This run uses the ASAP7 PDK with modified .lib files. The gates' delay, capacitance and power values were changed, so the results differ from those of the original ASAP7. The other PDK files (.lef, .gds, wire RC) are unchanged.

<file path="src/rtl/usb_wb_bridge.sv">
// rtl/usb_wb_bridge.sv - USB ch1 command packets to single Wishbone accesses with response packets
// Optional feature macro: USB_WB_BRIDGE_TIMEOUT_EN (Wishbone no-response timeout).
package usb_wb_pkg;
  typedef struct packed {
    logic [31:0] adr;
    logic [31:0] dat;
    logic [3:0]  sel;
    logic        we;
    logic        cyc;
    logic        stb;
  } wb_m2s_t;

  typedef struct packed {
    logic [31:0] dat;
    logic        ack;
    logic        err;
  } wb_s2m_t;
endpackage

module usb_wb_bridge
  import usb_wb_pkg::*;
#(
  parameter int CHANNEL_ID     = 1,
  parameter int TIMEOUT_CYCLES = 1024
) (
  input  logic        clk_i,
  input  logic        rst_ni,
  input  logic        rx_valid_i,
  output logic        rx_ready_o,
  input  logic [31:0] rx_data_i,
  input  logic        rx_last_i,
  output logic        tx_valid_o,
  input  logic        tx_ready_i,
  output logic [31:0] tx_data_o,
  output logic [7:0]  tx_dst_o,
  output logic [31:0] tx_length_o,
  output logic        tx_last_o,
  output wb_m2s_t     wb_m2s_o,
  input  wb_s2m_t     wb_s2m_i,
  output logic        busy_o
);
  typedef enum logic [3:0] {
    IDLE, ADDR, WR_DATA, WB_WR, WR_DRAIN, RD_DRAIN, RD_WB, RD_TX, STATUS
  } state_t;

  state_t      state;
  logic [3:0]  op;
  logic [7:0]  n, cnt, done;
  logic [31:0] addr;
  logic        last_seen, malformed, wberr, tmo, live;
  logic        tmo_hit, rx_fire, tx_fire, wb_fail, wb_ok;

  function automatic wb_m2s_t wb_req(input logic [31:0] a, input logic we, input logic [31:0] d);
    wb_m2s_t r;
    r.adr = a;
    r.dat = d;
    r.sel = 4'hF;
    r.we  = we;
    r.cyc = 1'b1;
    r.stb = 1'b1;
    return r;
  endfunction

  // live keeps rx_ready low for the first cycle out of reset
  assign rx_ready_o = live && (state inside {IDLE, ADDR, WR_DATA, WR_DRAIN, RD_DRAIN});
  assign rx_fire    = rx_valid_i & rx_ready_o;
  assign tx_fire    = tx_valid_o & tx_ready_i;
  assign wb_fail    = wb_m2s_o.cyc & (wb_s2m_i.err | tmo_hit);
  assign wb_ok      = wb_m2s_o.cyc & wb_s2m_i.ack & ~wb_fail;
  assign busy_o     = (state != IDLE);
  assign tx_dst_o   = 8'(CHANNEL_ID);

`ifdef USB_WB_BRIDGE_TIMEOUT_EN
  localparam int TMO_W = $clog2(TIMEOUT_CYCLES + 1);
  logic [TMO_W-1:0] tmo_cnt;

  always_ff @(posedge clk_i or negedge rst_ni) begin
    if (!rst_ni)           tmo_cnt <= '0;
    else if (!wb_m2s_o.cyc) tmo_cnt <= '0;
    else                   tmo_cnt <= tmo_cnt + 1'b1;
  end

  assign tmo_hit = wb_m2s_o.cyc && (tmo_cnt == TMO_W'(TIMEOUT_CYCLES - 1));
`else
  assign tmo_hit = 1'b0;
`endif

  always_ff @(posedge clk_i or negedge rst_ni) begin
    if (!rst_ni) begin
      state       <= IDLE;
      live        <= 1'b0;
      op          <= '0;
      n           <= '0;
      cnt         <= '0;
      done        <= '0;
      addr        <= '0;
      last_seen   <= 1'b0;
      malformed   <= 1'b0;
      wberr       <= 1'b0;
      tmo         <= 1'b0;
      tx_valid_o  <= 1'b0;
      tx_last_o   <= 1'b0;
      tx_data_o   <= '0;
      tx_length_o <= '0;
      wb_m2s_o    <= '0;
    end else begin
      live <= 1'b1;
      if (wb_ok || wb_fail) wb_m2s_o <= '0;
      if (wb_fail) begin
        wberr <= 1'b1;
        tmo   <= tmo | tmo_hit;
      end
      if (wb_ok) begin
        done <= done + 8'd1;
        addr <= addr + 32'd4;
      end
      case (state)
        IDLE: if (rx_fire) begin
          op        <= rx_data_i[31:28];
          n         <= rx_data_i[7:0];
          cnt       <= '0;
          done      <= '0;
          malformed <= 1'b0;
          wberr     <= 1'b0;
          tmo       <= 1'b0;
          last_seen <= 1'b0;
          if (rx_last_i) begin
            malformed   <= 1'b1;
            tx_length_o <= 32'd4;
            state       <= STATUS;
          end else begin
            state <= ADDR;
          end
        end
        ADDR: if (rx_fire) begin
          addr        <= {rx_data_i[31:2], 2'b00};
          tx_length_o <= 32'd4;
          if (!(op == 4'd1 || op == 4'd2) || n == 8'd0) begin
            malformed <= 1'b1;
            state     <= rx_last_i ? STATUS : WR_DRAIN;
          end else if (op == 4'd1) begin
            if (rx_last_i) begin
              malformed <= 1'b1;
              state     <= STATUS;
            end else begin
              state <= WR_DATA;
            end
          end else begin
            tx_length_o <= {22'd0, n, 2'b00} + 32'd4;
            if (rx_last_i) begin
              wb_m2s_o <= wb_req({rx_data_i[31:2], 2'b00}, 1'b0, 32'd0);
              state    <= RD_WB;
            end else begin
              state <= RD_DRAIN;
            end
          end
        end
        WR_DATA: if (rx_fire) begin
          cnt       <= cnt + 8'd1;
          last_seen <= rx_last_i;
          wb_m2s_o  <= wb_req(addr, 1'b1, rx_data_i);
          state     <= WB_WR;
        end
        WB_WR: if (wb_ok || wb_fail) begin
          if (cnt == n) begin
            state <= last_seen ? STATUS : WR_DRAIN;
          end else if (last_seen) begin
            malformed <= 1'b1;
            state     <= STATUS;
          end else begin
            state <= wb_fail ? WR_DRAIN : WR_DATA;
          end
        end
        // Drains unused write data after an error, surplus words and bad-op payloads
        WR_DRAIN: if (rx_fire) begin
          if (cnt >= n) malformed <= 1'b1;
          else          cnt <= cnt + 8'd1;
          if (rx_last_i) begin
            if ({1'b0, cnt} + 9'd1 < {1'b0, n}) malformed <= 1'b1;
            state <= STATUS;
          end
        end
        RD_DRAIN: if (rx_fire) begin
          malformed <= 1'b1;
          if (rx_last_i) begin
            wb_m2s_o <= wb_req(addr, 1'b0, 32'd0);
            state    <= RD_WB;
          end
        end
        RD_WB: if (wb_ok || wb_fail) begin
          tx_data_o  <= wb_ok ? wb_s2m_i.dat : 32'd0;
          tx_valid_o <= 1'b1;
          state      <= RD_TX;
        end
        RD_TX: if (tx_fire) begin
          cnt <= cnt + 8'd1;
          if (cnt + 8'd1 == n) begin
            tx_valid_o <= 1'b0;
            state      <= STATUS;
          end else if (wberr) begin
            tx_data_o <= 32'd0;
          end else begin
            tx_valid_o <= 1'b0;
            wb_m2s_o   <= wb_req(addr, 1'b0, 32'd0);
            state      <= RD_WB;
          end
        end
        STATUS: begin
          if (!tx_valid_o) begin
            tx_data_o  <= {op, 9'd0, tmo, malformed, wberr, 8'd0, done};
            tx_valid_o <= 1'b1;
            tx_last_o  <= 1'b1;
          end else if (tx_ready_i) begin
            tx_valid_o <= 1'b0;
            tx_last_o  <= 1'b0;
            state      <= IDLE;
          end
        end
        default: state <= IDLE;
      endcase
    end
  end
endmodule

</file>
<file path="config.mk">
export PLATFORM = asap7
export DESIGN_NAME = usb_wb_bridge
export DESIGN_NICKNAME = d
export VERILOG_FILES = /design/src/rtl/usb_wb_bridge.sv
export SDC_FILE = /design/constraint.sdc
export NUM_CORES = 1
export LEC_CHECK = 0
export BC_NLDM_LIB_FILES = /design/modified/asap7sc7p5t_AO_RVT_FF_nldm_211120.lib /design/modified/asap7sc7p5t_INVBUF_RVT_FF_nldm_220122.lib /design/modified/asap7sc7p5t_OA_RVT_FF_nldm_211120.lib /design/modified/asap7sc7p5t_SIMPLE_RVT_FF_nldm_211120.lib /design/modified/asap7sc7p5t_SEQ_RVT_FF_nldm_220123.lib
export BUFFER_PORTS_ARGS = -buffer_cell BUFx4_ASAP7_75t_R
export CAP_MARGIN = 20
export CELL_PAD_IN_SITES_DETAIL_PLACEMENT = 1
export CELL_PAD_IN_SITES_GLOBAL_PLACEMENT = 1
export CORE_MARGIN = 2
export CORE_UTILIZATION = 49
export CORNER = BC
export DETAILED_ROUTE_END_ITERATION = 12
export PLACE_DENSITY = 0.85
export SLEW_MARGIN = 10
export SYNTH_ARGS = -nofsm -noshare
export SYNTH_HDL_FRONTEND = slang
export SYNTH_SLANG_ARGS = --single-unit
export TNS_END_PERCENT = 20
</file>
<file path="constraint.sdc">
# times in ps, capacitances in fF
create_clock -name clk_i -period 550 [get_ports clk_i]
set_input_delay 55 -clock clk_i [delete_from_list [all_inputs] [get_ports clk_i]]
set_output_delay 55 -clock clk_i [all_outputs]
set_load 2 [all_outputs]
</file>
<file path="asap7_excerpts/config.mk">
# Excerpt of asap7/config.mk
# The design's config.mk overrides what is set with ?=.
export DONT_USE_CELLS          = *x1p*_ASAP7* *xp*_ASAP7*
export DONT_USE_CELLS          += SDF* ICG*
export PLACE_DENSITY ?= 0.60
export MIN_ROUTING_LAYER       ?= M2
export MIN_CLK_ROUTING_LAYER   ?= M4
export MAX_ROUTING_LAYER       ?= M7
</file>
<file path="asap7_excerpts/tech.lef">
# Excerpt of asap7/lef/asap7_tech_1x_201209.lef
LAYER M1
  TYPE ROUTING ;
  DIRECTION VERTICAL ;
  PITCH 0.036 ;
  WIDTH 0.018 ;
END M1
LAYER M2
  TYPE ROUTING ;
  DIRECTION HORIZONTAL ;
  WIDTH 0.018 ;
  PITCH 0.045 0.036 ;
END M2
LAYER M3
  TYPE ROUTING ;
  DIRECTION VERTICAL ;
  PITCH 0.036 ;
  WIDTH 0.018 ;
END M3
LAYER M4
  TYPE ROUTING ;
  DIRECTION HORIZONTAL ;
  PITCH 0.048 ;
  WIDTH 0.024 ;
END M4
LAYER M5
  TYPE ROUTING ;
  DIRECTION VERTICAL ;
  PITCH 0.048 ;
  WIDTH 0.024 ;
END M5
LAYER M6
  TYPE ROUTING ;
  DIRECTION HORIZONTAL ;
  PITCH 0.064 ;
  WIDTH 0.032 ;
END M6
LAYER M7
  TYPE ROUTING ;
  DIRECTION VERTICAL ;
  PITCH 0.064 ;
  WIDTH 0.032 ;
  TYPE ROUTING ;
  DIRECTION VERTICAL ;
END M7
# Excerpt of asap7/lef/asap7sc7p5t_28_R_1x_220121a.lef
SITE asap7sc7p5t
  CLASS CORE ;
  SIZE 0.054 BY 0.270 ;
END asap7sc7p5t
</file>
<file path="asap7_excerpts/setRC.tcl">
# Excerpt of asap7/setRC.tcl
# Resistance in kohm and capacitance in fF, per um of wire. Final timing uses extracted values instead.
set_layer_rc -layer M2 -resistance 4.62311E-02 -capacitance 1.84542E-01
set_layer_rc -layer M3 -resistance 3.63251E-02 -capacitance 1.53955E-01
set_layer_rc -layer M4 -resistance 2.03083E-02 -capacitance 1.89434E-01
set_layer_rc -layer M5 -resistance 1.93005E-02 -capacitance 1.71593E-01
set_layer_rc -layer M6 -resistance 1.18619E-02 -capacitance 1.76146E-01
set_layer_rc -layer M7 -resistance 1.25311E-02 -capacitance 1.47030E-01
set_wire_rc -signal -resistance 3.23151E-02 -capacitance 1.73323E-01
set_wire_rc -clock -resistance 5.13971E-02 -capacitance 1.44549E-01
</file>
<file path="asap7_excerpts/modified/cells.lib">
/* Modified .lib (not the original ASAP7 values) */
/* Excerpt of the modified library that the flow read. Cells: for some kinds of gate, the type with
   the most total area after synthesis of the first run. It also covers part of the worst setup path
   after synthesis of the first run. Delay tables are given for some arcs of that path, cut to the
   rows and columns near its slews and loads. Further tables are examples, with their first few
   index points only. Units and nominal conditions, the same in each file, are given once.
   Everything else is left out. */
/* /design/modified/asap7sc7p5t_AO_RVT_FF_nldm_211120.lib (modified) */
library (asap7sc7p5t_AO_RVT_FF_nldm_211120) {
  delay_model : table_lookup;
  capacitive_load_unit (1,ff);
  leakage_power_unit : "1pW";
  time_unit : "1ps";
  voltage_unit : "1V";
  input_threshold_pct_fall : 50;
  input_threshold_pct_rise : 50;
  nom_voltage : 0.77;
  output_threshold_pct_fall : 50;
  output_threshold_pct_rise : 50;
  slew_lower_threshold_pct_fall : 10;
  slew_lower_threshold_pct_rise : 10;
  slew_upper_threshold_pct_fall : 90;
  slew_upper_threshold_pct_rise : 90;
  lu_table_template (delay_template_7x7_x1) {
    variable_1 : input_net_transition;
    variable_2 : total_output_net_capacitance;
  }
  power_lut_template (power_template_7x7_x1) {
    variable_1 : input_transition_time;
    variable_2 : total_output_net_capacitance;
  }
  cell (AO21x1_ASAP7_75t_R) {
    area : 0.08748;
    leakage_power () {
      value : 141.066;
    }
    pin (Y) {
      direction : output;
      function : "(A1 * A2) + (B)";
      timing () {
        related_pin : "A2";
        timing_sense : positive_unate;
        timing_type : combinational;
        cell_rise (delay_template_7x7_x1) {
          index_1 ("5, 10, 20");
          index_2 ("0.72, 1.44");
          values ( \
            "6.07134, 7.18384", \
            "6.74877, 7.85975", \
            "7.81222, 8.95039" \
          );
        }
      }
      internal_power () {
        related_pin : "B";
        when : "(!A1 * !A2)";
        rise_power (power_template_7x7_x1) {
          index_1 ("5, 10, 20");
          index_2 ("0.72, 1.44, 2.88");
          values ( \
            "0.105879, 0.11086, 0.115179", \
            "0.100795, 0.104893, 0.109364", \
            "0.097818, 0.101533, 0.106255" \
          );
        }
      }
    }
    pin (A1) {
      direction : input;
      capacitance : 0.77501;
      rise_capacitance : 0.77501;
      fall_capacitance : 0.764496;
    }
    pin (A2) {
      direction : input;
      capacitance : 0.792716;
      rise_capacitance : 0.792716;
      fall_capacitance : 0.792501;
    }
    pin (B) {
      direction : input;
      capacitance : 0.793079;
      rise_capacitance : 0.783523;
      fall_capacitance : 0.793079;
    }
  }
}
/* /design/modified/asap7sc7p5t_INVBUF_RVT_FF_nldm_220122.lib (modified) */
library (asap7sc7p5t_INVBUF_RVT_FF_nldm_211120) {
  lu_table_template (delay_template_7x7_x1) {
    variable_1 : input_net_transition;
    variable_2 : total_output_net_capacitance;
  }
  power_lut_template (power_template_7x7_x1) {
    variable_1 : input_transition_time;
    variable_2 : total_output_net_capacitance;
  }
  cell (BUFx2_ASAP7_75t_R) {
    area : 0.0729;
    leakage_power () {
      value : 187.004;
    }
    pin (Y) {
      direction : output;
      function : "A";
    }
    pin (A) {
      direction : input;
      capacitance : 0.640517;
      rise_capacitance : 0.640517;
      fall_capacitance : 0.640144;
    }
  }
  cell (BUFx3_ASAP7_75t_R) {
    area : 0.08748;
    pin (Y) {
      direction : output;
      function : "A";
      timing () {
        related_pin : "A";
        timing_sense : positive_unate;
        timing_type : combinational;
        cell_fall (delay_template_7x7_x1) {
          index_1 ("10, 20, 40");
          index_2 ("2.88, 5.76, 11.52");
          values ( \
            "12.0126, 14.1261, 17.8698", \
            "14.4154, 16.5329, 20.2866", \
            "18.0909, 20.3023, 24.1298" \
          );
        }
      }
    }
    pin (A) {
      direction : input;
      capacitance : 0.769799;
      rise_capacitance : 0.769636;
      fall_capacitance : 0.769799;
    }
  }
  cell (INVx1_ASAP7_75t_R) {
    area : 0.04374;
    leakage_power () {
      value : 46.315;
    }
    pin (Y) {
      direction : output;
      function : "!A";
      timing () {
        related_pin : "A";
        timing_sense : negative_unate;
        timing_type : combinational;
        cell_rise (delay_template_7x7_x1) {
          index_1 ("5, 10");
          index_2 ("0.72, 1.44");
          values ( \
            "3.55216, 4.90282", \
            "4.56302, 6.05296" \
          );
        }
      }
      internal_power () {
        related_pin : "A";
        rise_power (power_template_7x7_x1) {
          index_1 ("5, 10");
          index_2 ("0.72, 1.44, 2.88");
          values ( \
            "0.213876, 0.220273, 0.225521", \
            "0.205926, 0.209776, 0.213672" \
          );
        }
      }
    }
    pin (A) {
      direction : input;
      capacitance : 0.868319;
      rise_capacitance : 0.868271;
      fall_capacitance : 0.868319;
    }
  }
}
/* /design/modified/asap7sc7p5t_OA_RVT_FF_nldm_211120.lib (modified) */
library (asap7sc7p5t_OA_RVT_FF_nldm_211120) {
  lu_table_template (delay_template_7x7_x1) {
    variable_1 : input_net_transition;
    variable_2 : total_output_net_capacitance;
  }
  cell (OA21x2_ASAP7_75t_R) {
    area : 0.10206;
    leakage_power () {
      value : 242.706;
    }
    pin (Y) {
      direction : output;
      function : "(A1 * B) + (A2 * B)";
      timing () {
        related_pin : "A1";
        timing_sense : positive_unate;
        timing_type : combinational;
        cell_rise (delay_template_7x7_x1) {
          index_1 ("5, 10, 20");
          index_2 ("1.44, 2.88, 5.76");
          values ( \
            "12.9397, 15.0333, 18.6195", \
            "14.1488, 16.2429, 19.8263", \
            "16.4669, 18.5395, 22.1156" \
          );
        }
      }
    }
    pin (A1) {
      direction : input;
      capacitance : 0.834782;
      rise_capacitance : 0.823662;
      fall_capacitance : 0.834782;
    }
    pin (A2) {
      direction : input;
      capacitance : 0.875462;
      rise_capacitance : 0.875462;
      fall_capacitance : 0.875368;
    }
    pin (B) {
      direction : input;
      capacitance : 0.859033;
      rise_capacitance : 0.859033;
      fall_capacitance : 0.84949;
    }
  }
}
/* /design/modified/asap7sc7p5t_SIMPLE_RVT_FF_nldm_211120.lib (modified) */
library (asap7sc7p5t_SIMPLE_RVT_FF_nldm_250407) {
  lu_table_template (delay_template_7x7) {
    variable_1 : input_net_transition;
    variable_2 : total_output_net_capacitance;
  }
  cell (AND3x1_ASAP7_75t_R) {
    area : 0.08748;
    cell_leakage_power : 132.834;
    leakage_power () {
      value : 132.834;
    }
    pin (Y) {
      direction : output;
      function : "(A * B * C)";
      timing () {
        related_pin : "A";
        timing_sense : positive_unate;
        timing_type : combinational;
        cell_rise (delay_template_7x7) {
          index_1 ("5, 10, 20");
          index_2 ("0.72, 1.44, 2.88");
          values ( \
            "8.17754, 9.5066, 11.7761", \
            "8.82948, 10.1511, 12.4171", \
            "10.1218, 11.4504, 13.7234" \
          );
        }
      }
    }
    pin (A) {
      direction : input;
      capacitance : 0.829719;
      rise_capacitance : 0.828576;
      fall_capacitance : 0.829719;
    }
    pin (B) {
      direction : input;
      capacitance : 0.777808;
      rise_capacitance : 0.777808;
      fall_capacitance : 0.763621;
    }
    pin (C) {
      direction : input;
      capacitance : 0.81968;
      rise_capacitance : 0.81968;
      fall_capacitance : 0.804517;
    }
  }
  cell (MAJx2_ASAP7_75t_R) {
    area : 0.13122;
    cell_leakage_power : 218.432;
    leakage_power () {
      value : 218.432;
    }
    pin (Y) {
      direction : output;
      function : "(A * B) + (A * C) + (B * C)";
      timing () {
        related_pin : "A";
        timing_sense : positive_unate;
        timing_type : combinational;
        cell_rise (delay_template_7x7) {
          index_1 ("5, 10");
          index_2 ("1.44, 2.88, 5.76");
          values ( \
            "9.21019, 10.6351, 13.0728", \
            "10.0107, 11.4334, 13.8651" \
          );
        }
      }
    }
    pin (A) {
      direction : input;
      capacitance : 0.81851;
      rise_capacitance : 0.81851;
      fall_capacitance : 0.818131;
    }
    pin (B) {
      direction : input;
      capacitance : 1.55087;
      rise_capacitance : 1.53717;
      fall_capacitance : 1.55087;
    }
    pin (C) {
      direction : input;
      capacitance : 1.33555;
      rise_capacitance : 1.33239;
      fall_capacitance : 1.33555;
    }
  }
  cell (NAND2x1_ASAP7_75t_R) {
    area : 0.08748;
    cell_leakage_power : 127.79;
    leakage_power () {
      value : 127.79;
    }
    pin (Y) {
      direction : output;
      function : "(!A) + (!B)";
      timing () {
        related_pin : "A";
        timing_sense : negative_unate;
        timing_type : combinational;
        cell_rise (delay_template_7x7) {
          index_1 ("5, 10, 20");
          index_2 ("0.72, 1.44");
          values ( \
            "5.04071, 6.34218", \
            "6.10609, 7.41533", \
            "7.9913, 9.54908" \
          );
        }
      }
    }
    pin (A) {
      direction : input;
      capacitance : 1.5861;
      rise_capacitance : 1.5861;
      fall_capacitance : 1.53661;
    }
    pin (B) {
      direction : input;
      capacitance : 1.58841;
      rise_capacitance : 1.58604;
      fall_capacitance : 1.58841;
    }
  }
  cell (NOR2x1_ASAP7_75t_R) {
    area : 0.08748;
    cell_leakage_power : 101.379;
    leakage_power () {
      value : 101.379;
    }
    pin (Y) {
      direction : output;
      function : "(!A * !B)";
      timing () {
        related_pin : "A";
        timing_sense : negative_unate;
        timing_type : combinational;
        cell_rise (delay_template_7x7) {
          index_1 ("5, 10, 20");
          index_2 ("0.72, 1.44, 2.88");
          values ( \
            "6.0407, 7.72253, 11.012", \
            "7.12574, 8.86125, 12.1671", \
            "8.52362, 10.5928, 14.2662" \
          );
        }
      }
    }
    pin (A) {
      direction : input;
      capacitance : 1.61237;
      rise_capacitance : 1.55807;
      fall_capacitance : 1.61237;
    }
    pin (B) {
      direction : input;
      capacitance : 1.6342;
      rise_capacitance : 1.6342;
      fall_capacitance : 1.6313;
    }
  }
  cell (OR3x1_ASAP7_75t_R) {
    area : 0.08748;
    cell_leakage_power : 175.464;
    leakage_power () {
      value : 175.464;
    }
    pin (Y) {
      direction : output;
      function : "(A) + (B) + (C)";
      timing () {
        related_pin : "A";
        timing_sense : positive_unate;
        timing_type : combinational;
        cell_fall (delay_template_7x7) {
          index_1 ("20, 40, 80");
          index_2 ("1.44, 2.88");
          values ( \
            "22.4148, 26.2913", \
            "26.547, 30.5232", \
            "32.6222, 36.6268" \
          );
        }
      }
    }
    pin (A) {
      direction : input;
      capacitance : 0.738675;
      rise_capacitance : 0.738675;
      fall_capacitance : 0.737288;
    }
    pin (B) {
      direction : input;
      capacitance : 0.692901;
      rise_capacitance : 0.67965;
      fall_capacitance : 0.692901;
    }
    pin (C) {
      direction : input;
      capacitance : 0.730283;
      rise_capacitance : 0.715474;
      fall_capacitance : 0.730283;
    }
  }
  cell (OR5x1_ASAP7_75t_R) {
    area : 0.11664;
    pin (Y) {
      direction : output;
      function : "(A) + (B) + (C) + (D) + (E)";
      timing () {
        related_pin : "E";
        timing_sense : positive_unate;
        timing_type : combinational;
        cell_fall (delay_template_7x7) {
          index_1 ("5, 10, 20, 40");
          index_2 ("1.44, 2.88, 5.76");
          values ( \
            "31.5619, 36.2499, 43.9857", \
            "32.3151, 37.013, 44.743", \
            "33.6409, 38.3322, 46.0506", \
            "35.8181, 40.5142, 48.2614" \
          );
        }
      }
    }
    pin (A) {
      direction : input;
      capacitance : 0.641094;
      rise_capacitance : 0.641094;
      fall_capacitance : 0.638943;
    }
    pin (B) {
      direction : input;
      capacitance : 0.5904;
      rise_capacitance : 0.577525;
      fall_capacitance : 0.5904;
    }
    pin (C) {
      direction : input;
      capacitance : 0.588136;
      rise_capacitance : 0.574636;
      fall_capacitance : 0.588136;
    }
    pin (D) {
      direction : input;
      capacitance : 0.588594;
      rise_capacitance : 0.574046;
      fall_capacitance : 0.588594;
    }
    pin (E) {
      direction : input;
      capacitance : 0.634663;
      rise_capacitance : 0.619188;
      fall_capacitance : 0.634663;
    }
  }
  cell (TIEHIx1_ASAP7_75t_R) {
    area : 0.04374;
    cell_leakage_power : 1.48754;
    leakage_power () {
      value : 1.48754;
    }
    pin (H) {
      direction : output;
      function : "1";
    }
  }
  cell (XNOR2x2_ASAP7_75t_R) {
    area : 0.16038;
    cell_leakage_power : 330.341;
    leakage_power () {
      value : 330.341;
    }
    pin (Y) {
      direction : output;
      function : "(A * B) + (!A * !B)";
      timing () {
        related_pin : "B";
        timing_sense : non_unate;
        timing_type : combinational;
        cell_rise (delay_template_7x7) {
          index_1 ("10, 20");
          index_2 ("1.44, 2.88, 5.76");
          values ( \
            "13.7012, 15.1289, 17.691", \
            "15.3608, 16.7876, 19.3517" \
          );
        }
      }
    }
    pin (A) {
      direction : input;
      capacitance : 1.30951;
      rise_capacitance : 1.30175;
      fall_capacitance : 1.30951;
    }
    pin (B) {
      direction : input;
      capacitance : 1.22735;
      rise_capacitance : 1.22735;
      fall_capacitance : 1.11104;
    }
  }
}
/* /design/modified/asap7sc7p5t_SEQ_RVT_FF_nldm_220123.lib (modified) */
library (asap7sc7p5t_SEQ_RVT_FF_nldm_220123) {
  lu_table_template (delay_template_7x7) {
    variable_1 : input_net_transition;
    variable_2 : total_output_net_capacitance;
  }
  power_lut_template (passive_power_template_7x1) {
    variable_1 : input_transition_time;
  }
  cell (DFFASRHQNx1_ASAP7_75t_R) {
    area : 0.37908;
    leakage_power () {
      value : 440.45;
    }
    pin (QN) {
      direction : output;
      function : "IQN";
      timing () {
        related_pin : "CLK";
        timing_sense : non_unate;
        timing_type : rising_edge;
        cell_fall (delay_template_7x7) {
          index_1 ("5, 10");
          index_2 ("2.88, 5.76");
          values ( \
            "43.4836, 52.4426", \
            "44.9139, 53.8702" \
          );
        }
      }
    }
    pin (CLK) {
      direction : input;
      capacitance : 0.744665;
      rise_capacitance : 0.744665;
      fall_capacitance : 0.744378;
      internal_power () {
        when : "(!D * !RESETN * !SETN * !QN)";
        rise_power (passive_power_template_7x1) {
          index_1 ("5, 10");
          values ( \
            "0.431505, 0.425261" \
          );
        }
      }
    }
    pin (D) {
      direction : input;
      capacitance : 0.922675;
      rise_capacitance : 0.922675;
      fall_capacitance : 0.918356;
    }
    pin (RESETN) {
      direction : input;
      capacitance : 1.18831;
      rise_capacitance : 1.18831;
      fall_capacitance : 1.18445;
    }
    pin (SETN) {
      direction : input;
      capacitance : 1.7234;
      rise_capacitance : 1.71992;
      fall_capacitance : 1.7234;
    }
    ff (IQN,IQNN) {
      clear : "!SETN";
      clocked_on : "CLK";
      next_state : "!D";
      preset : "!RESETN";
    }
  }
}
</file>
Results with the modified .lib:
==> Word-level counts from Yosys, hierarchy flattened <==
Cells that the tools add are included.
{ "word_totals": {"regBits": 206, "latch_bits": 0, "mem_bits_rw": 0, "rom_bits": 0, "out_inout_bits": 147, "n_memories": 0} }
{ "op_classes": {"n_addsub": 5, "n_mul": 0, "div": 0, "order_cmp": 2, "eq_ne": 35, "shifts": 0, "mux": 93, "n_bitwise": 6, "n_reduce_logical": 23} }
{ "ops": {"columns": ["op", "count"], "rows": [
  ["2-to-1 mux 71 bit", 11],
  ["2-to-1 mux 32 bit", 12],
  ["one-hot mux 71 bit (4 select lines)", 1],
  ["one-hot mux 32 bit (3 select lines)", 1],
  ["2-to-1 mux 4 bit", 22],
  ["2-to-1 mux 8 bit", 8],
  ["one-hot mux 32 bit (2 select lines)", 1],
  ["inequality test 2 bit (second input constant)", 19],
  ["one-hot mux 4 bit (9 select lines)", 1],
  ["adder 32 x 3 -> 32 bit (second input constant)", 1],
  ["one-hot mux 8 bit (4 select lines)", 1],
  ["2-to-1 mux 1 bit", 28],
  ["2-to-1 mux 11 bit", 2],
  ["adder 8 x 1 -> 8 bit (second input constant)", 2],
  ["== test 4 x 3 -> 1 bit (second input constant)", 4],
  ["== test 8 bit", 2],
  ["AND reduction 13 bit", 1],
  ["== test 4 x 2 -> 1 bit (second input constant)", 3],
  ["AND reduction 6 bit", 2],
  ["adder 10 x 3 -> 11 bit (second input constant)", 1],
  ["AND reduction 10 bit", 1],
  ["nonzero test 5 bit", 2],
  ["adder 8 x 1 -> 9 bit (second input constant)", 1],
  ["< comparator 9 x 8 -> 1 bit", 1],
  ["other kinds (25)", 36]
]} }

==> Depth between registers and ports, before layout <==
Gate-level depths: netlist of the first run.
{ "logic_depth": {"ltp_word": 10, "depth_mapped": 11} }

==> Worst setup path before layout of the first run <==
OpenSTA, ideal clock, no wires.
{ "synth_path": {"path_kind": "register -> register", "startpoint": "register addr[2]", "endpoint": "register addr[30]", "setup_time_ps": 13.5, "arrival_time_ps": 282.7, "required_ps": 536.5, "slack_ps": 253.8, "stages_incl_launch_ff": 10, "path_buffers": 1, "cell_sequence": "DFFASRHQNx1 -> OR3x1 -> OR5x1 -> OR5x1 -> OR5x1 -> BUFx3 -> OR5x1 -> OR3x1 -> XNOR2x2 -> AO21x1"} }
{ "synth_between": {"elab_chain_len": 4} }
{ "synth_rtl": {"columns": ["element", "line", "text"], "rows": [
  ["start, declared", "49", "logic [31:0] addr;"],
  ["start signal, assigned", "115", "addr <= addr + 32'd4;"],
  ["start signal, assigned", "136", "addr <= {rx_data_i[31:2], 2'b00};"],
  ["adder 32 x 3 -> 32 bit *", "115", null],
  ["2-to-1 mux 32 bit *", "113", "if (wb_ok) begin"],
  ["2-to-1 mux 32 bit", "135", "ADDR: if (rx_fire) begin"],
  ["2-to-1 mux 32 bit *", "117", "case (state)"]
]} }
Every way passes the cells marked *; elsewhere a longest branch is shown, timed or not.
A chain may end at the register's enable or synchronous reset.

==> Worst setup path in the final report of the first run <==
{ "layout_path": {"startpoint": "register cnt[0]", "endpoint": "register wb_m2s_o[44] (netlist bit)"} }
{ "layout_between": {"elab_chain_len": 5} }
{ "layout_rtl": {"columns": ["element", "line", "text"], "rows": [
  ["start, declared", "48", "logic [7:0] n, cnt, done;"],
  ["start signal, assigned", "159", "cnt <= cnt + 8'd1;"],
  ["start signal, assigned", "177", "else cnt <= cnt + 8'd1;"],
  ["start signal, assigned", "196", "cnt <= cnt + 8'd1;"],
  ["adder 8 x 1 -> 8 bit", "197", "if (cnt + 8'd1 == n) begin"],
  ["== test 8 bit", "197", null],
  ["2-to-1 mux 71 bit", "197", null],
  ["2-to-1 mux 71 bit", "195", "RD_TX: if (tx_fire) begin"],
  ["one-hot mux 71 bit (4 select lines)", "117", null],
  ["end signal, assigned", "151", "wb_m2s_o <= wb_req({rx_data_i[31:2], 2'b00}, 1'b0, 32'd0);"],
  ["end signal, assigned", "186", "wb_m2s_o <= wb_req(addr, 1'b0, 32'd0);"],
  ["end signal, assigned", "204", "wb_m2s_o <= wb_req(addr, 1'b0, 32'd0);"],
  ["end, declared", "38", "output wb_m2s_t wb_m2s_o,"]
]} }
No other way between the ends.

==> Use of the excerpt's cells after synthesis of the first run <==
{ "synth_cell_usage": {"columns": ["lib_cell", "count", "area_um2"], "rows": [
  ["DFFASRHQNx1", 180, 68.234],
  ["AO21x1", 121, 10.585],
  ["INVx1", 189, 8.267],
  ["BUFx2", 104, 7.582],
  ["AND3x1", 66, 5.774],
  ["XNOR2x2", 30, 4.811],
  ["OA21x2", 36, 3.674],
  ["OR3x1", 33, 2.887],
  ["NAND2x1", 28, 2.449],
  ["NOR2x1", 14, 1.225],
  ["OR5x1", 7, 0.816],
  ["MAJx2", 1, 0.131],
  ["BUFx3", 1, 0.087],
  ["TIEHIx1", 1, 0.044],
  ["other types (25)", 273, 32.615],
  ["total", 1084, 149.183]
]} }

==> Cell delays on the worst setup path before layout of the first run <==
OpenSTA, ideal clock, no wires.
{ "synth_path_start": {"path_kind": "register -> register", "launch_clk_at_ps": 0.0} }
{ "synth_path_arcs": {"columns": ["lib_cell", "arc", "edge_in_out", "in_slew_ps", "fanout", "load_fF", "arc_delay_ps"], "rows": [
  ["DFFASRHQNx1", "CLK to QN", "rise to fall", 0.0, 4, 4.00, 45.5],
  ["OR3x1", "A to Y", "fall to fall", 29.9, 3, 2.82, 28.2],
  ["OR5x1", "E to Y", "fall to fall", 17.3, 3, 2.87, 37.9],
  ["OR5x1", "E to Y", "fall to fall", 20.7, 3, 3.16, 39.1],
  ["OR5x1", "D to Y", "fall to fall", 22.0, 1, 0.77, 31.0],
  ["BUFx3", "A to Y", "fall to fall", 10.8, 9, 8.27, 16.0],
  ["OR5x1", "E to Y", "fall to fall", 13.1, 4, 4.01, 40.5],
  ["OR3x1", "C to Y", "fall to fall", 25.6, 2, 1.87, 24.5],
  ["XNOR2x2", "B to Y", "fall to rise", 13.3, 1, 0.79, 13.6],
  ["AO21x1", "A2 to Y", "rise to rise", 4.5, 1, 0.92, 6.3]
]} }
{ "synth_capture": {"arrival_time_ps": 282.7, "required_ps": 536.5, "slack_ps": 253.8} }

Results with the modified .lib:
==> impl_results.html, run 1 <==
<table>
<tr><th>Metric</th><th>Value</th></tr>
<tr><th colspan="2">Routing</th></tr>
<tr><td>Routed vias</td><td>11660</td></tr>
<tr><td>Mean routed wirelength per cell</td><td>2.617 um</td></tr>
<tr><td>Total M4 wirelength after detailed routing</td><td>476 um</td></tr>
<tr><td>WL final</td><td>4019 um</td></tr>
<tr><td>DRC errors left</td><td>0</td></tr>
<tr><td>Length of routed wiring on M2</td><td>1432 um</td></tr>
<tr><td>Antenna violation net count after detailed routing</td><td>0</td></tr>
<tr><td>Detailed-routing iteration count for the pre-antenna-repair pass</td><td>4</td></tr>
<tr><td>Routed length on M3</td><td>1972 um</td></tr>
<tr><td>First-iteration detailed-routing DRC count</td><td>297</td></tr>
<tr><td>Top routing layer used</td><td>M5</td></tr>
<tr><td>Vias per Instance</td><td>7.590</td></tr>
<tr><th colspan="2">Setup path</th></tr>
<tr><td>Critical Path Source</td><td>cnt[0]$_DFFE_PN0P_</td></tr>
<tr><td>RR Startpoint</td><td>cnt[0]$_DFFE_PN0P_</td></tr>
<tr><td>Number of buffers and inverters on the critical path</td><td>0</td></tr>
<tr><td>Kind of launch point of the worst setup path</td><td>register</td></tr>
<tr><td>Endpoint of the worst setup timing path</td><td>wb_m2s_o[44]$_DFF_PN0_</td></tr>
<tr><td>R2R depth</td><td>8</td></tr>
<tr><td>Most numerous cell on the critical path</td><td>NOR2x1</td></tr>
<tr><td>CP max FO</td><td>21</td></tr>
<tr><td>Capture point of the worst reg-to-reg path</td><td>wb_m2s_o[44]$_DFF_PN0_</td></tr>
<tr><td>Signal arrival time at the worst endpoint</td><td>405 ps</td></tr>
<tr><td>Slack of the worst reg-to-reg path</td><td>183 ps</td></tr>
<tr><td>Slowest cell on the critical path</td><td>DFFASRHQNx1</td></tr>
<tr><td>Cell depth of the worst setup path</td><td>8</td></tr>
<tr><td>Cell breakdown of the critical path</td><td>OR5x1 &gt; NOR2x1 &gt; AO221x1 &gt; OR3x1 &gt; OA31x2 &gt; OA211x2 &gt; NOR2x1 &gt; AO222x2</td></tr>
<tr><td>Delay of the slowest cell on the worst path</td><td>84 ps</td></tr>
<tr><td>CP Capture Type</td><td>register</td></tr>
<tr><td>Data required time of the critical path</td><td>588 ps</td></tr>
<tr><td>Worst setup path class</td><td>register to register</td></tr>
<tr><td>Crit-path leading delay family</td><td>simple AND/OR/NAND/NOR gates</td></tr>
<tr><th colspan="2">Logic synthesis</th></tr>
<tr><td>Yosys top cell by area</td><td>DFFASRHQNx1</td></tr>
<tr><td>Async S/R FF share, synth</td><td>1.000</td></tr>
<tr><td>Mapped Area</td><td>149.2 um2</td></tr>
<tr><td>Post-synthesis sequential area ratio</td><td>0.4574</td></tr>
<tr><td>Yosys top cell area share</td><td>0.4574</td></tr>
<tr><td>Per-instance average area after synthesis</td><td>0.1376 um2</td></tr>
<tr><td>Synth cell types</td><td>39</td></tr>
<tr><td>Register bit total from synthesis</td><td>180</td></tr>
<tr><td>Top cells by area in the synthesized netlist</td><td>DFFASRHQNx1 (46%), AO21x1 (7.1%), INVx1 (5.5%), BUFx2 (5.1%), AND3x1 (3.9%)</td></tr>
<tr><td>Cell count after synthesis</td><td>1084</td></tr>
<tr><td>Count of synthesis-stage warnings from yosys</td><td>1</td></tr>
<tr><td>Most instantiated flip-flop cell in the synthesis netlist</td><td>DFFASRHQNx1</td></tr>
<tr><th colspan="2">Timing</th></tr>
<tr><td>Unrepaired setup endpoints after global routing</td><td>no</td></tr>
<tr><td>Final cycle utilization of the critical path</td><td>0.6669</td></tr>
<tr><td>Aggregate negative setup slack</td><td>0 ps</td></tr>
<tr><td>Timing-limited maximum frequency</td><td>2726 MHz</td></tr>
<tr><td>Slew Limit Fails</td><td>0</td></tr>
<tr><td>Worst hold margin</td><td>7.311 ps</td></tr>
<tr><td>Minimum clock period</td><td>366.8 ps</td></tr>
<tr><td>Max-Slew Margin vs Limit</td><td>0.1436</td></tr>
<tr><td>Layout Skew</td><td>6.658 ps</td></tr>
<tr><td>Hold Vio Cnt, Final</td><td>0</td></tr>
<tr><td>Fin worst setup slack</td><td>183.2 ps</td></tr>
<tr><td>Setup-violating endpoint count in the final report</td><td>0</td></tr>
<tr><td>Slew @ Worst Pin</td><td>274.1 ps</td></tr>
<tr><th colspan="2">Floorplanning</th></tr>
<tr><td>Die Ht</td><td>21.45 um</td></tr>
<tr><td>Standard-cell row count</td><td>64</td></tr>
<tr><td>Die X</td><td>21.45 um</td></tr>
<tr><td>Area of the core</td><td>300.5 um2</td></tr>
<tr><td>Die area</td><td>460.0 um2</td></tr>
<tr><td>Starting utilization of the core area</td><td>0.4965</td></tr>
<tr><td>Top-Level Pins</td><td>218</td></tr>
<tr><th colspan="2">CTS</th></tr>
<tr><td>H-tree depth reported by CTS</td><td>4</td></tr>
<tr><td>Clock insertion delay at the later pin of the skew report</td><td>54 ps</td></tr>
<tr><td>Post-CTS Setup Inserts</td><td>0</td></tr>
<tr><td>Clock tree from TritonCTS</td><td>built</td></tr>
<tr><td>CTS Buf Count</td><td>17</td></tr>
<tr><td>Maximum buffer depth of the clock tree</td><td>2</td></tr>
<tr><td>Count of hold buffers inserted by post-cts repair</td><td>0</td></tr>
<tr><td>Root Driver</td><td>BUFx4</td></tr>
<tr><td>Clk sinks</td><td>180</td></tr>
<tr><td>Number of gates given a new drive strength after cts</td><td>0</td></tr>
<tr><td>CTS clock-pin slew for the worst setup and hold paths</td><td>18 ps</td></tr>
<tr><th colspan="2">Finish</th></tr>
<tr><td>Number of antenna repair diodes</td><td>0</td></tr>
<tr><td>Post-layout nets</td><td>1468</td></tr>
<tr><td>Syn-to-layout area delta</td><td>20.99%</td></tr>
<tr><td>Fill cell instance count of the final layout</td><td>2180</td></tr>
<tr><td>Most frequent cells in the layout</td><td>INVx1 (189), BUFx4 (187), TIEHIx1 (182), DFFASRHQNx1 (180), AO21x1 (121)</td></tr>
<tr><td>Layout Cell Area excl Fill</td><td>180.5 um2</td></tr>
<tr><td>Layout Cells excl Fill</td><td>1536</td></tr>
<tr><td>Most common cell after layout, fill and taps aside</td><td>INVx1</td></tr>
<tr><td>Fraction of layout instances using a drive strength above 1</td><td>0.2834</td></tr>
<tr><th colspan="2">Power and ir drop</th></tr>
<tr><td>Max VDD drop</td><td>4.092 mV</td></tr>
<tr><td>Leak pwr</td><td>193.8 nW</td></tr>
<tr><td>Power per unit of standard cell area</td><td>16220 nW/um2</td></tr>
<tr><th colspan="2">Placed design</th></tr>
<tr><td>Gpl congestion</td><td>0.5759</td></tr>
<tr><td>HPWL after detailed placement</td><td>2928 um</td></tr>
<tr><td>Number of instances in the placed design</td><td>1506</td></tr>
<tr><td># port buffers</td><td>186</td></tr>
<tr><td>Cell Area, Placed</td><td>173.8 um2</td></tr>
<tr><td>Worst setup timing slack at the placement stage</td><td>195.5 ps</td></tr>
<tr><th colspan="2">Run</th></tr>
<tr><td>Max-capacitance violation count</td><td>0</td></tr>
<tr><th colspan="2">Status</th></tr>
<tr><td>Status</td><td>finished, final reports clean</td></tr>
<tr><th colspan="2">Hold path</th></tr>
<tr><td>Hold WC Path Type</td><td>primary input to register</td></tr>
<tr><th colspan="2">GRT</th></tr>
<tr><td>Pin count of the biggest net entering global routing</td><td>95</td></tr>
<tr><td>Global-route wire length before repair</td><td>6055 um</td></tr>
<tr><td>Global route total overflow</td><td>0</td></tr>
<tr><td>All-layer global routing usage</td><td>0.1029</td></tr>
<tr><td>Via count of the first global-routing pass</td><td>10800</td></tr>
</table>
==> synthesized netlist by cell type (all sizes together) (3+ instances only) <==
cell type and number:
NAND2 28, OA31 3, OR5 7, AND3 66
AOI21 19, AO21 121, OR4 13, OAI21 22
AO22 10, AND2 56, OR2 17, XOR2 8
DFFASRHQN 180, OA21 36, OA211 9, AOI211 3
OAI22 3, AO222 14, OR3 33, AO221 18
AO32 47, NOR2 14, BUF 105, INV 189
AND4 14, XNOR2 31
==> worst register-to-register path, stage delays in order, from the launching register on <==
cell         delay (ps)
DFFASRHQNx1          84
OR5x1                60
NOR2x1               32
AO221x1              16
OR3x1                25
OA31x2               20
OA211x2              28
NOR2x1               48
AO222x2              38
==> registers in the layout, summed over array words and instances (netlist names) <==
register,count
last_seen,1
live,1
done,8
tx_data_o,32
tx_valid_o,1
op,4
tx_last_o,1
cnt,8
tx_length_o,9
n,8
malformed,1
addr,30
state,4
wb_m2s_o,71
wberr,1
==> kinds of logic (layout without fill, tap and decap cells) <==
logic type,Yosys count,count (layout),synth area share
and+or+nand+nor,254,254,0.1553
other,2,212,0.0005864
adders and majority gates,1,1,0.0008796
buffers and inverters,294,408,0.1068
AOI/OAI and AO/OA,314,314,0.2370
DFF,180,180,0.4574
xor gates and xnor gates,39,39,0.04203
==> area by class of cell <==
class	instances	area, um2	share of cell area
sequential	180	68.23	0.3780
tap	128	3.732	0.02068
clock inverter	7	1.123	0.006220
clock buffer	23	5.584	0.03094
timing repair buffer	189	19.36	0.1073
multi-input combinational	608	64.92	0.3597
tie	212	9.273	0.05137
inverter	189	8.267	0.04580
==> power by group <==
group	total, mW	switching, mW	leakage, nW	internal, mW
Clock	0.553	0.261	12.7	0.292
Sequential	1.03	0.210	44.6	0.818
Combinational	1.35	0.686	137	0.661
Total	2.93	1.16	194	1.77
==> metrics by stage <==
| stage | total power, mW | utilization |
|---|---|---|
| final | 2.928 | 0.6007 |
| after global routing | 3.008 | 0.6007 |
| after CTS | 2.934 | 0.6007 |
| after detailed placement | 2.385 | 0.5784 |
| after global placement | 2.363 | 0.5784 |
| after floorplan | 2.136 | - |
==> routing by layer <==
layer | vias to the layer above | track usage
M6 | 0 | 0
M5 | 0 | 0.02286
M2 | 6584 | 0.2312
M7 | - | 0
M4 | 149 | 0.03663
M1 | 4088 | -
M3 | 838 | 0.2109
==> worst min path at each step <==
stage,from,endpoint,cells after the start
floorplan,tx_valid_o$_DFFE_PN0P_,tx_last_o$_DFFE_PN0P_,1
global placement,tx_valid_o$_DFFE_PN0P_,tx_last_o$_DFFE_PN0P_,1
detailed placement,tx_length_o[8]$_DFFE_PN0P_,tx_length_o[8]$_DFFE_PN0P_,2
CTS,wb_s2m_i[1],wb_m2s_o[1]$_DFF_PN0_,2
global route,wb_s2m_i[1],wb_m2s_o[1]$_DFF_PN0_,2
finish,wb_s2m_i[1],wb_m2s_o[1]$_DFF_PN0_,2
Power figures use the tool's default switching activity.
==> run 2, diff against run 1 <==
Settings changed: CORE_UTILIZATION 49 to 41, PLACE_DENSITY 0.85 to 0.76.
Clock period 550 ps to 298 ps, I/O delays scaled along.
Results with the modified .lib:
==> impl_results.html, run 2 (synthesis results as in run 1) <==
<table>
<tr><th>Metric</th><th>Value</th></tr>
<tr><th colspan="2">Status</th></tr>
<tr><td>Status</td><td>finished, final reports clean (unchanged)</td></tr>
<tr><th colspan="2">Power and ir drop</th></tr>
<tr><td>Max VDD drop</td><td>8.439 mV (was 4.092 mV)</td></tr>
<tr><td>PnR Total Power</td><td>5.517 mW (was 2.928 mW)</td></tr>
<tr><td>Internal Dissipation</td><td>3.356 mW (was 1.770 mW)</td></tr>
<tr><td>Switching share of total power</td><td>0.3917 (was 0.3954)</td></tr>
<tr><td>Clock power frac</td><td>0.179 (was 0.189)</td></tr>
<tr><td>Power per unit of standard cell area</td><td>28530 nW/um2 (was 16220 nW/um2)</td></tr>
<tr><td>Relative contribution of combinational cells to total power</td><td>0.501 (was 0.460)</td></tr>
<tr><td>Flop pwr share</td><td>0.320 (was 0.351)</td></tr>
<tr><td>Net Switching</td><td>2.161 mW (was 1.158 mW)</td></tr>
<tr><td>Leak pwr</td><td>214.7 nW (was 193.8 nW)</td></tr>
<tr><th colspan="2">Timing</th></tr>
<tr><td>Aggregate negative setup slack</td><td>0 ps (unchanged)</td></tr>
<tr><td>Timing-limited maximum frequency</td><td>3443 MHz (was 2726 MHz)</td></tr>
<tr><td>Setup-violating endpoint count in the final report</td><td>0 (unchanged)</td></tr>
<tr><td>Max-Slew Margin vs Limit</td><td>0.5024 (was 0.1436)</td></tr>
<tr><td>Minimum clock period</td><td>290.4 ps (was 366.8 ps)</td></tr>
<tr><td>Final cycle utilization of the critical path</td><td>0.9746 (was 0.6669)</td></tr>
<tr><td>Hold Vio Cnt, Final</td><td>0 (unchanged)</td></tr>
<tr><td>Layout Skew</td><td>5.887 ps (was 6.658 ps)</td></tr>
<tr><td>Unrepaired setup endpoints after global routing</td><td>no (unchanged)</td></tr>
<tr><td>Slew Limit Fails</td><td>0 (unchanged)</td></tr>
<tr><td>Slew @ Worst Pin</td><td>159.2 ps (was 274.1 ps)</td></tr>
<tr><td>Worst hold margin</td><td>1.924 ps (was 7.311 ps)</td></tr>
<tr><th colspan="2">Setup path</th></tr>
<tr><td>Most numerous cell on the critical path</td><td>OR5x1 (was NOR2x1)</td></tr>
<tr><td>Slack of the worst reg-to-reg path</td><td>8 ps (was 183 ps)</td></tr>
<tr><td>CP max FO</td><td>4 (was 21)</td></tr>
<tr><td>Number of buffers and inverters on the critical path</td><td>0 (unchanged)</td></tr>
<tr><td>Delay of the slowest cell on the worst path</td><td>42 ps (was 84 ps)</td></tr>
<tr><td>Worst setup path class</td><td>register to register (unchanged)</td></tr>
<tr><td>Signal arrival time at the worst endpoint</td><td>329 ps (was 405 ps)</td></tr>
<tr><td>R2R depth</td><td>8 (unchanged)</td></tr>
<tr><td>CP Capture Type</td><td>register (unchanged)</td></tr>
<tr><td>Crit-path leading delay family</td><td>simple AND/OR/NAND/NOR gates (unchanged)</td></tr>
<tr><td>RR Startpoint</td><td>addr[4]$_DFF_PN0_ (was cnt[0]$_DFFE_PN0P_)</td></tr>
<tr><td>Data required time of the critical path</td><td>337 ps (was 588 ps)</td></tr>
<tr><td>Capture point of the worst reg-to-reg path</td><td>addr[30]$_DFF_PN0_ (was wb_m2s_o[44]$_DFF_PN0_)</td></tr>
<tr><td>Kind of launch point of the worst setup path</td><td>register (unchanged)</td></tr>
<tr><td>Slowest cell on the critical path</td><td>OR5x1 (was DFFASRHQNx1)</td></tr>
<tr><td>Cell breakdown of the critical path</td><td>OR3x1 &gt; OR5x1 &gt; OR5x1 &gt; OR5x1 &gt; OR5x1 &gt; OR3x1 &gt; XNOR2x2 &gt; AO21x1 (was OR5x1 &gt; NOR2x1 &gt; AO221x1 &gt; OR3x1 &gt; OA31x2 &gt; OA211x2 &gt; NOR2x1 &gt; AO222x2)</td></tr>
<tr><th colspan="2">Floorplanning</th></tr>
<tr><td>Standard-cell row count</td><td>70 (was 64)</td></tr>
<tr><td>Die Ht</td><td>23.08 um (was 21.45 um)</td></tr>
<tr><td>Die X</td><td>23.08 um (was 21.45 um)</td></tr>
<tr><td>Starting utilization of the core area</td><td>0.4153 (was 0.4965)</td></tr>
<tr><td>Top-Level Pins</td><td>218 (unchanged)</td></tr>
<tr><td>Area of the core</td><td>359.3 um2 (was 300.5 um2)</td></tr>
<tr><td>Die area</td><td>532.5 um2 (was 460.0 um2)</td></tr>
<tr><th colspan="2">GRT</th></tr>
<tr><td>Pin count of the biggest net entering global routing</td><td>56 (was 95)</td></tr>
<tr><td>Global route total overflow</td><td>0 (unchanged)</td></tr>
<tr><td>All-layer global routing usage</td><td>0.09907 (was 0.1029)</td></tr>
<tr><td>Via count of the first global-routing pass</td><td>11430 (was 10800)</td></tr>
<tr><td>Global-route wire length before repair</td><td>6684 um (was 6055 um)</td></tr>
<tr><th colspan="2">Hold path</th></tr>
<tr><td>Hold WC Path Type</td><td>primary input to register (unchanged)</td></tr>
<tr><td>Hold worst-path end</td><td>tx_data_o[31]$_DFFE_PN0P_ (was wb_m2s_o[1]$_DFF_PN0_)</td></tr>
<tr><td>Hold_sp</td><td>wb_s2m_i[33] (was wb_s2m_i[1])</td></tr>
<tr><td>Worst Hold Depth</td><td>4 (was 2)</td></tr>
<tr><th colspan="2">Routing</th></tr>
<tr><td>Routed vias</td><td>12280 (was 11660)</td></tr>
<tr><td>Mean routed wirelength per cell</td><td>2.590 um (was 2.617 um)</td></tr>
<tr><td>Length of routed wiring on M2</td><td>1648 um (was 1432 um)</td></tr>
<tr><td>DRC errors left</td><td>0 (unchanged)</td></tr>
<tr><td>Vias per Instance</td><td>7.149 (was 7.590)</td></tr>
<tr><td>Antenna violation net count after detailed routing</td><td>0 (unchanged)</td></tr>
<tr><td>First-iteration detailed-routing DRC count</td><td>377 (was 297)</td></tr>
<tr><td>WL final</td><td>4449 um (was 4019 um)</td></tr>
<tr><td>Total M4 wirelength after detailed routing</td><td>455 um (was 476 um)</td></tr>
<tr><td>Routed length on M3</td><td>2183 um (was 1972 um)</td></tr>
<tr><td>Detailed-routing iteration count for the pre-antenna-repair pass</td><td>4 (unchanged)</td></tr>
<tr><th colspan="2">CTS</th></tr>
<tr><td>Root Driver</td><td>BUFx4 (unchanged)</td></tr>
<tr><td>Number of gates given a new drive strength after cts</td><td>0 (unchanged)</td></tr>
<tr><td>H-tree depth reported by CTS</td><td>4 (unchanged)</td></tr>
<tr><td>CTS clock-pin slew for the worst setup and hold paths</td><td>14 ps (was 18 ps)</td></tr>
<tr><td>CTS Buf Count</td><td>17 (unchanged)</td></tr>
<tr><td>Maximum buffer depth of the clock tree</td><td>2 (unchanged)</td></tr>
<tr><td>Clock tree from TritonCTS</td><td>built (unchanged)</td></tr>
<tr><td>Post-CTS Setup Inserts</td><td>0 (unchanged)</td></tr>
<tr><td>Clk sinks</td><td>180 (unchanged)</td></tr>
<tr><td>Clock insertion delay at the later pin of the skew report</td><td>55 ps (was 54 ps)</td></tr>
<tr><th colspan="2">Placed design</th></tr>
<tr><td>HPWL after detailed placement</td><td>3128 um (was 2928 um)</td></tr>
<tr><td>Gpl congestion</td><td>0.5610 (was 0.5759)</td></tr>
<tr><td># port buffers</td><td>186 (unchanged)</td></tr>
<tr><td>Cell Area, Placed</td><td>177.5 um2 (was 173.8 um2)</td></tr>
<tr><td>Number of instances in the placed design</td><td>1554 (was 1506)</td></tr>
<tr><th colspan="2">Finish</th></tr>
<tr><td>Most common cell after layout, fill and taps aside</td><td>INVx1 (unchanged)</td></tr>
<tr><td>Layout Cells excl Fill</td><td>1718 (was 1536)</td></tr>
<tr><td>Max reg flops</td><td>71 (unchanged)</td></tr>
<tr><td>Largest registers</td><td>wb_m2s_o (71), tx_data_o (32), addr (30) (unchanged)</td></tr>
<tr><td>Post-layout nets</td><td>1637 (was 1468)</td></tr>
<tr><td>Number of antenna repair diodes</td><td>0 (unchanged)</td></tr>
<tr><td>Fill cell instance count of the final layout</td><td>2530 (was 2180)</td></tr>
<tr><td>Most frequent cells in the layout</td><td>INVx1 (189), BUFx4 (187), TIEHIx1 (182), DFFASRHQNx1 (180), BUFx2 (133) (was INVx1 (189), BUFx4 (187), TIEHIx1 (182), DFFASRHQNx1 (180), AO21x1 (121))</td></tr>
<tr><td>Layout Cell Area excl Fill</td><td>193.4 um2 (was 180.5 um2)</td></tr>
<tr><td>Syn-to-layout area delta</td><td>29.61% (was 20.99%)</td></tr>
<tr><td>Fraction of layout instances using a drive strength above 1</td><td>0.3606 (was 0.2834)</td></tr>
<tr><td>Largest reg by FF count</td><td>wb_m2s_o (unchanged)</td></tr>
<tr><th colspan="2">Run</th></tr>
<tr><td>Max-capacitance violation count</td><td>0 (unchanged)</td></tr>
</table>
==> run 2: how the worst max path moves through the flow <==
stage | start | end | depth (start not counted)
after floorplan | addr[2]$_DFF_PN0_ | addr[30]$_DFF_PN0_ | 9
after global placement | addr[4]$_DFF_PN0_ | addr[30]$_DFF_PN0_ | 8
after detailed placement | addr[4]$_DFF_PN0_ | addr[30]$_DFF_PN0_ | 8
after CTS | addr[4]$_DFF_PN0_ | addr[30]$_DFF_PN0_ | 8
after global routing | addr[4]$_DFF_PN0_ | addr[30]$_DFF_PN0_ | 8
final | addr[4]$_DFF_PN0_ | addr[30]$_DFF_PN0_ | 8
==> run 2: power groups by stage <==
stage	sequential [mW]	combinational, mW	clock, mW
after floorplan	1.73	2.21	0
after global placement	1.78	2.69	0
after detailed placement	1.79	2.72	0
after CTS	1.77	2.76	0.996
after global routing	1.78	2.87	1.02
final	1.76	2.76	0.989
==> run 2: final cells by class <==
| cell class | instances | area (um2) | share of cell area |
|---|---|---|---|
| multi-input cells | 608 | 64.92 | 0.3358 |
| clock buffers | 27 | 5.730 | 0.02963 |
| repair buffers | 358 | 32.44 | 0.1678 |
| tie cells | 212 | 9.273 | 0.04796 |
| flip-flops and latches | 180 | 68.23 | 0.3529 |
| well taps | 140 | 4.082 | 0.02111 |
| clock inverters | 4 | 0.4082 | 0.002111 |
| inverters | 189 | 8.267 | 0.04275 |
==> run 2: layer usage <==
metal,global-route usage,vias to the layer above,part of all wire
M7,0,-,0
M4,0.03491,146,0.10
M2,0.2195,6918,0.37
M5,0.02546,2,0.037
M1,-,4427,-
M3,0.2027,789,0.49
M6,0,0,0
==> run 2: worst reg2reg max path: cells and delay by family (launching register included) <==
| kind | cells | stage delay [ps] |
|---|---|---|
| simple gates | 6 | 214 |
| flops | 1 | 41 |
| xor+xnor | 1 | 14 |
| compound gates | 1 | 7 |
==> run 2: through the flow <==
| step | utilization | setup slack [ps] |
|---|---|---|
| 3_5_place_dp | 0.4942 | 13.59 |
| 6_report | 0.5382 | 7.577 |
| 5_1_grt | 0.5382 | 3.828 |
| 4_1_cts | 0.5366 | 11.34 |
| 2_1_floorplan | - | 1.824 |
| 3_3_place_gp | 0.4942 | 16.64 |
==> run 2: repair_timing <==
item,4_1_cts,5_1_grt
hold buffers,125,8
hold endpoints to repair,166,8
setup endpoints to repair,0,0
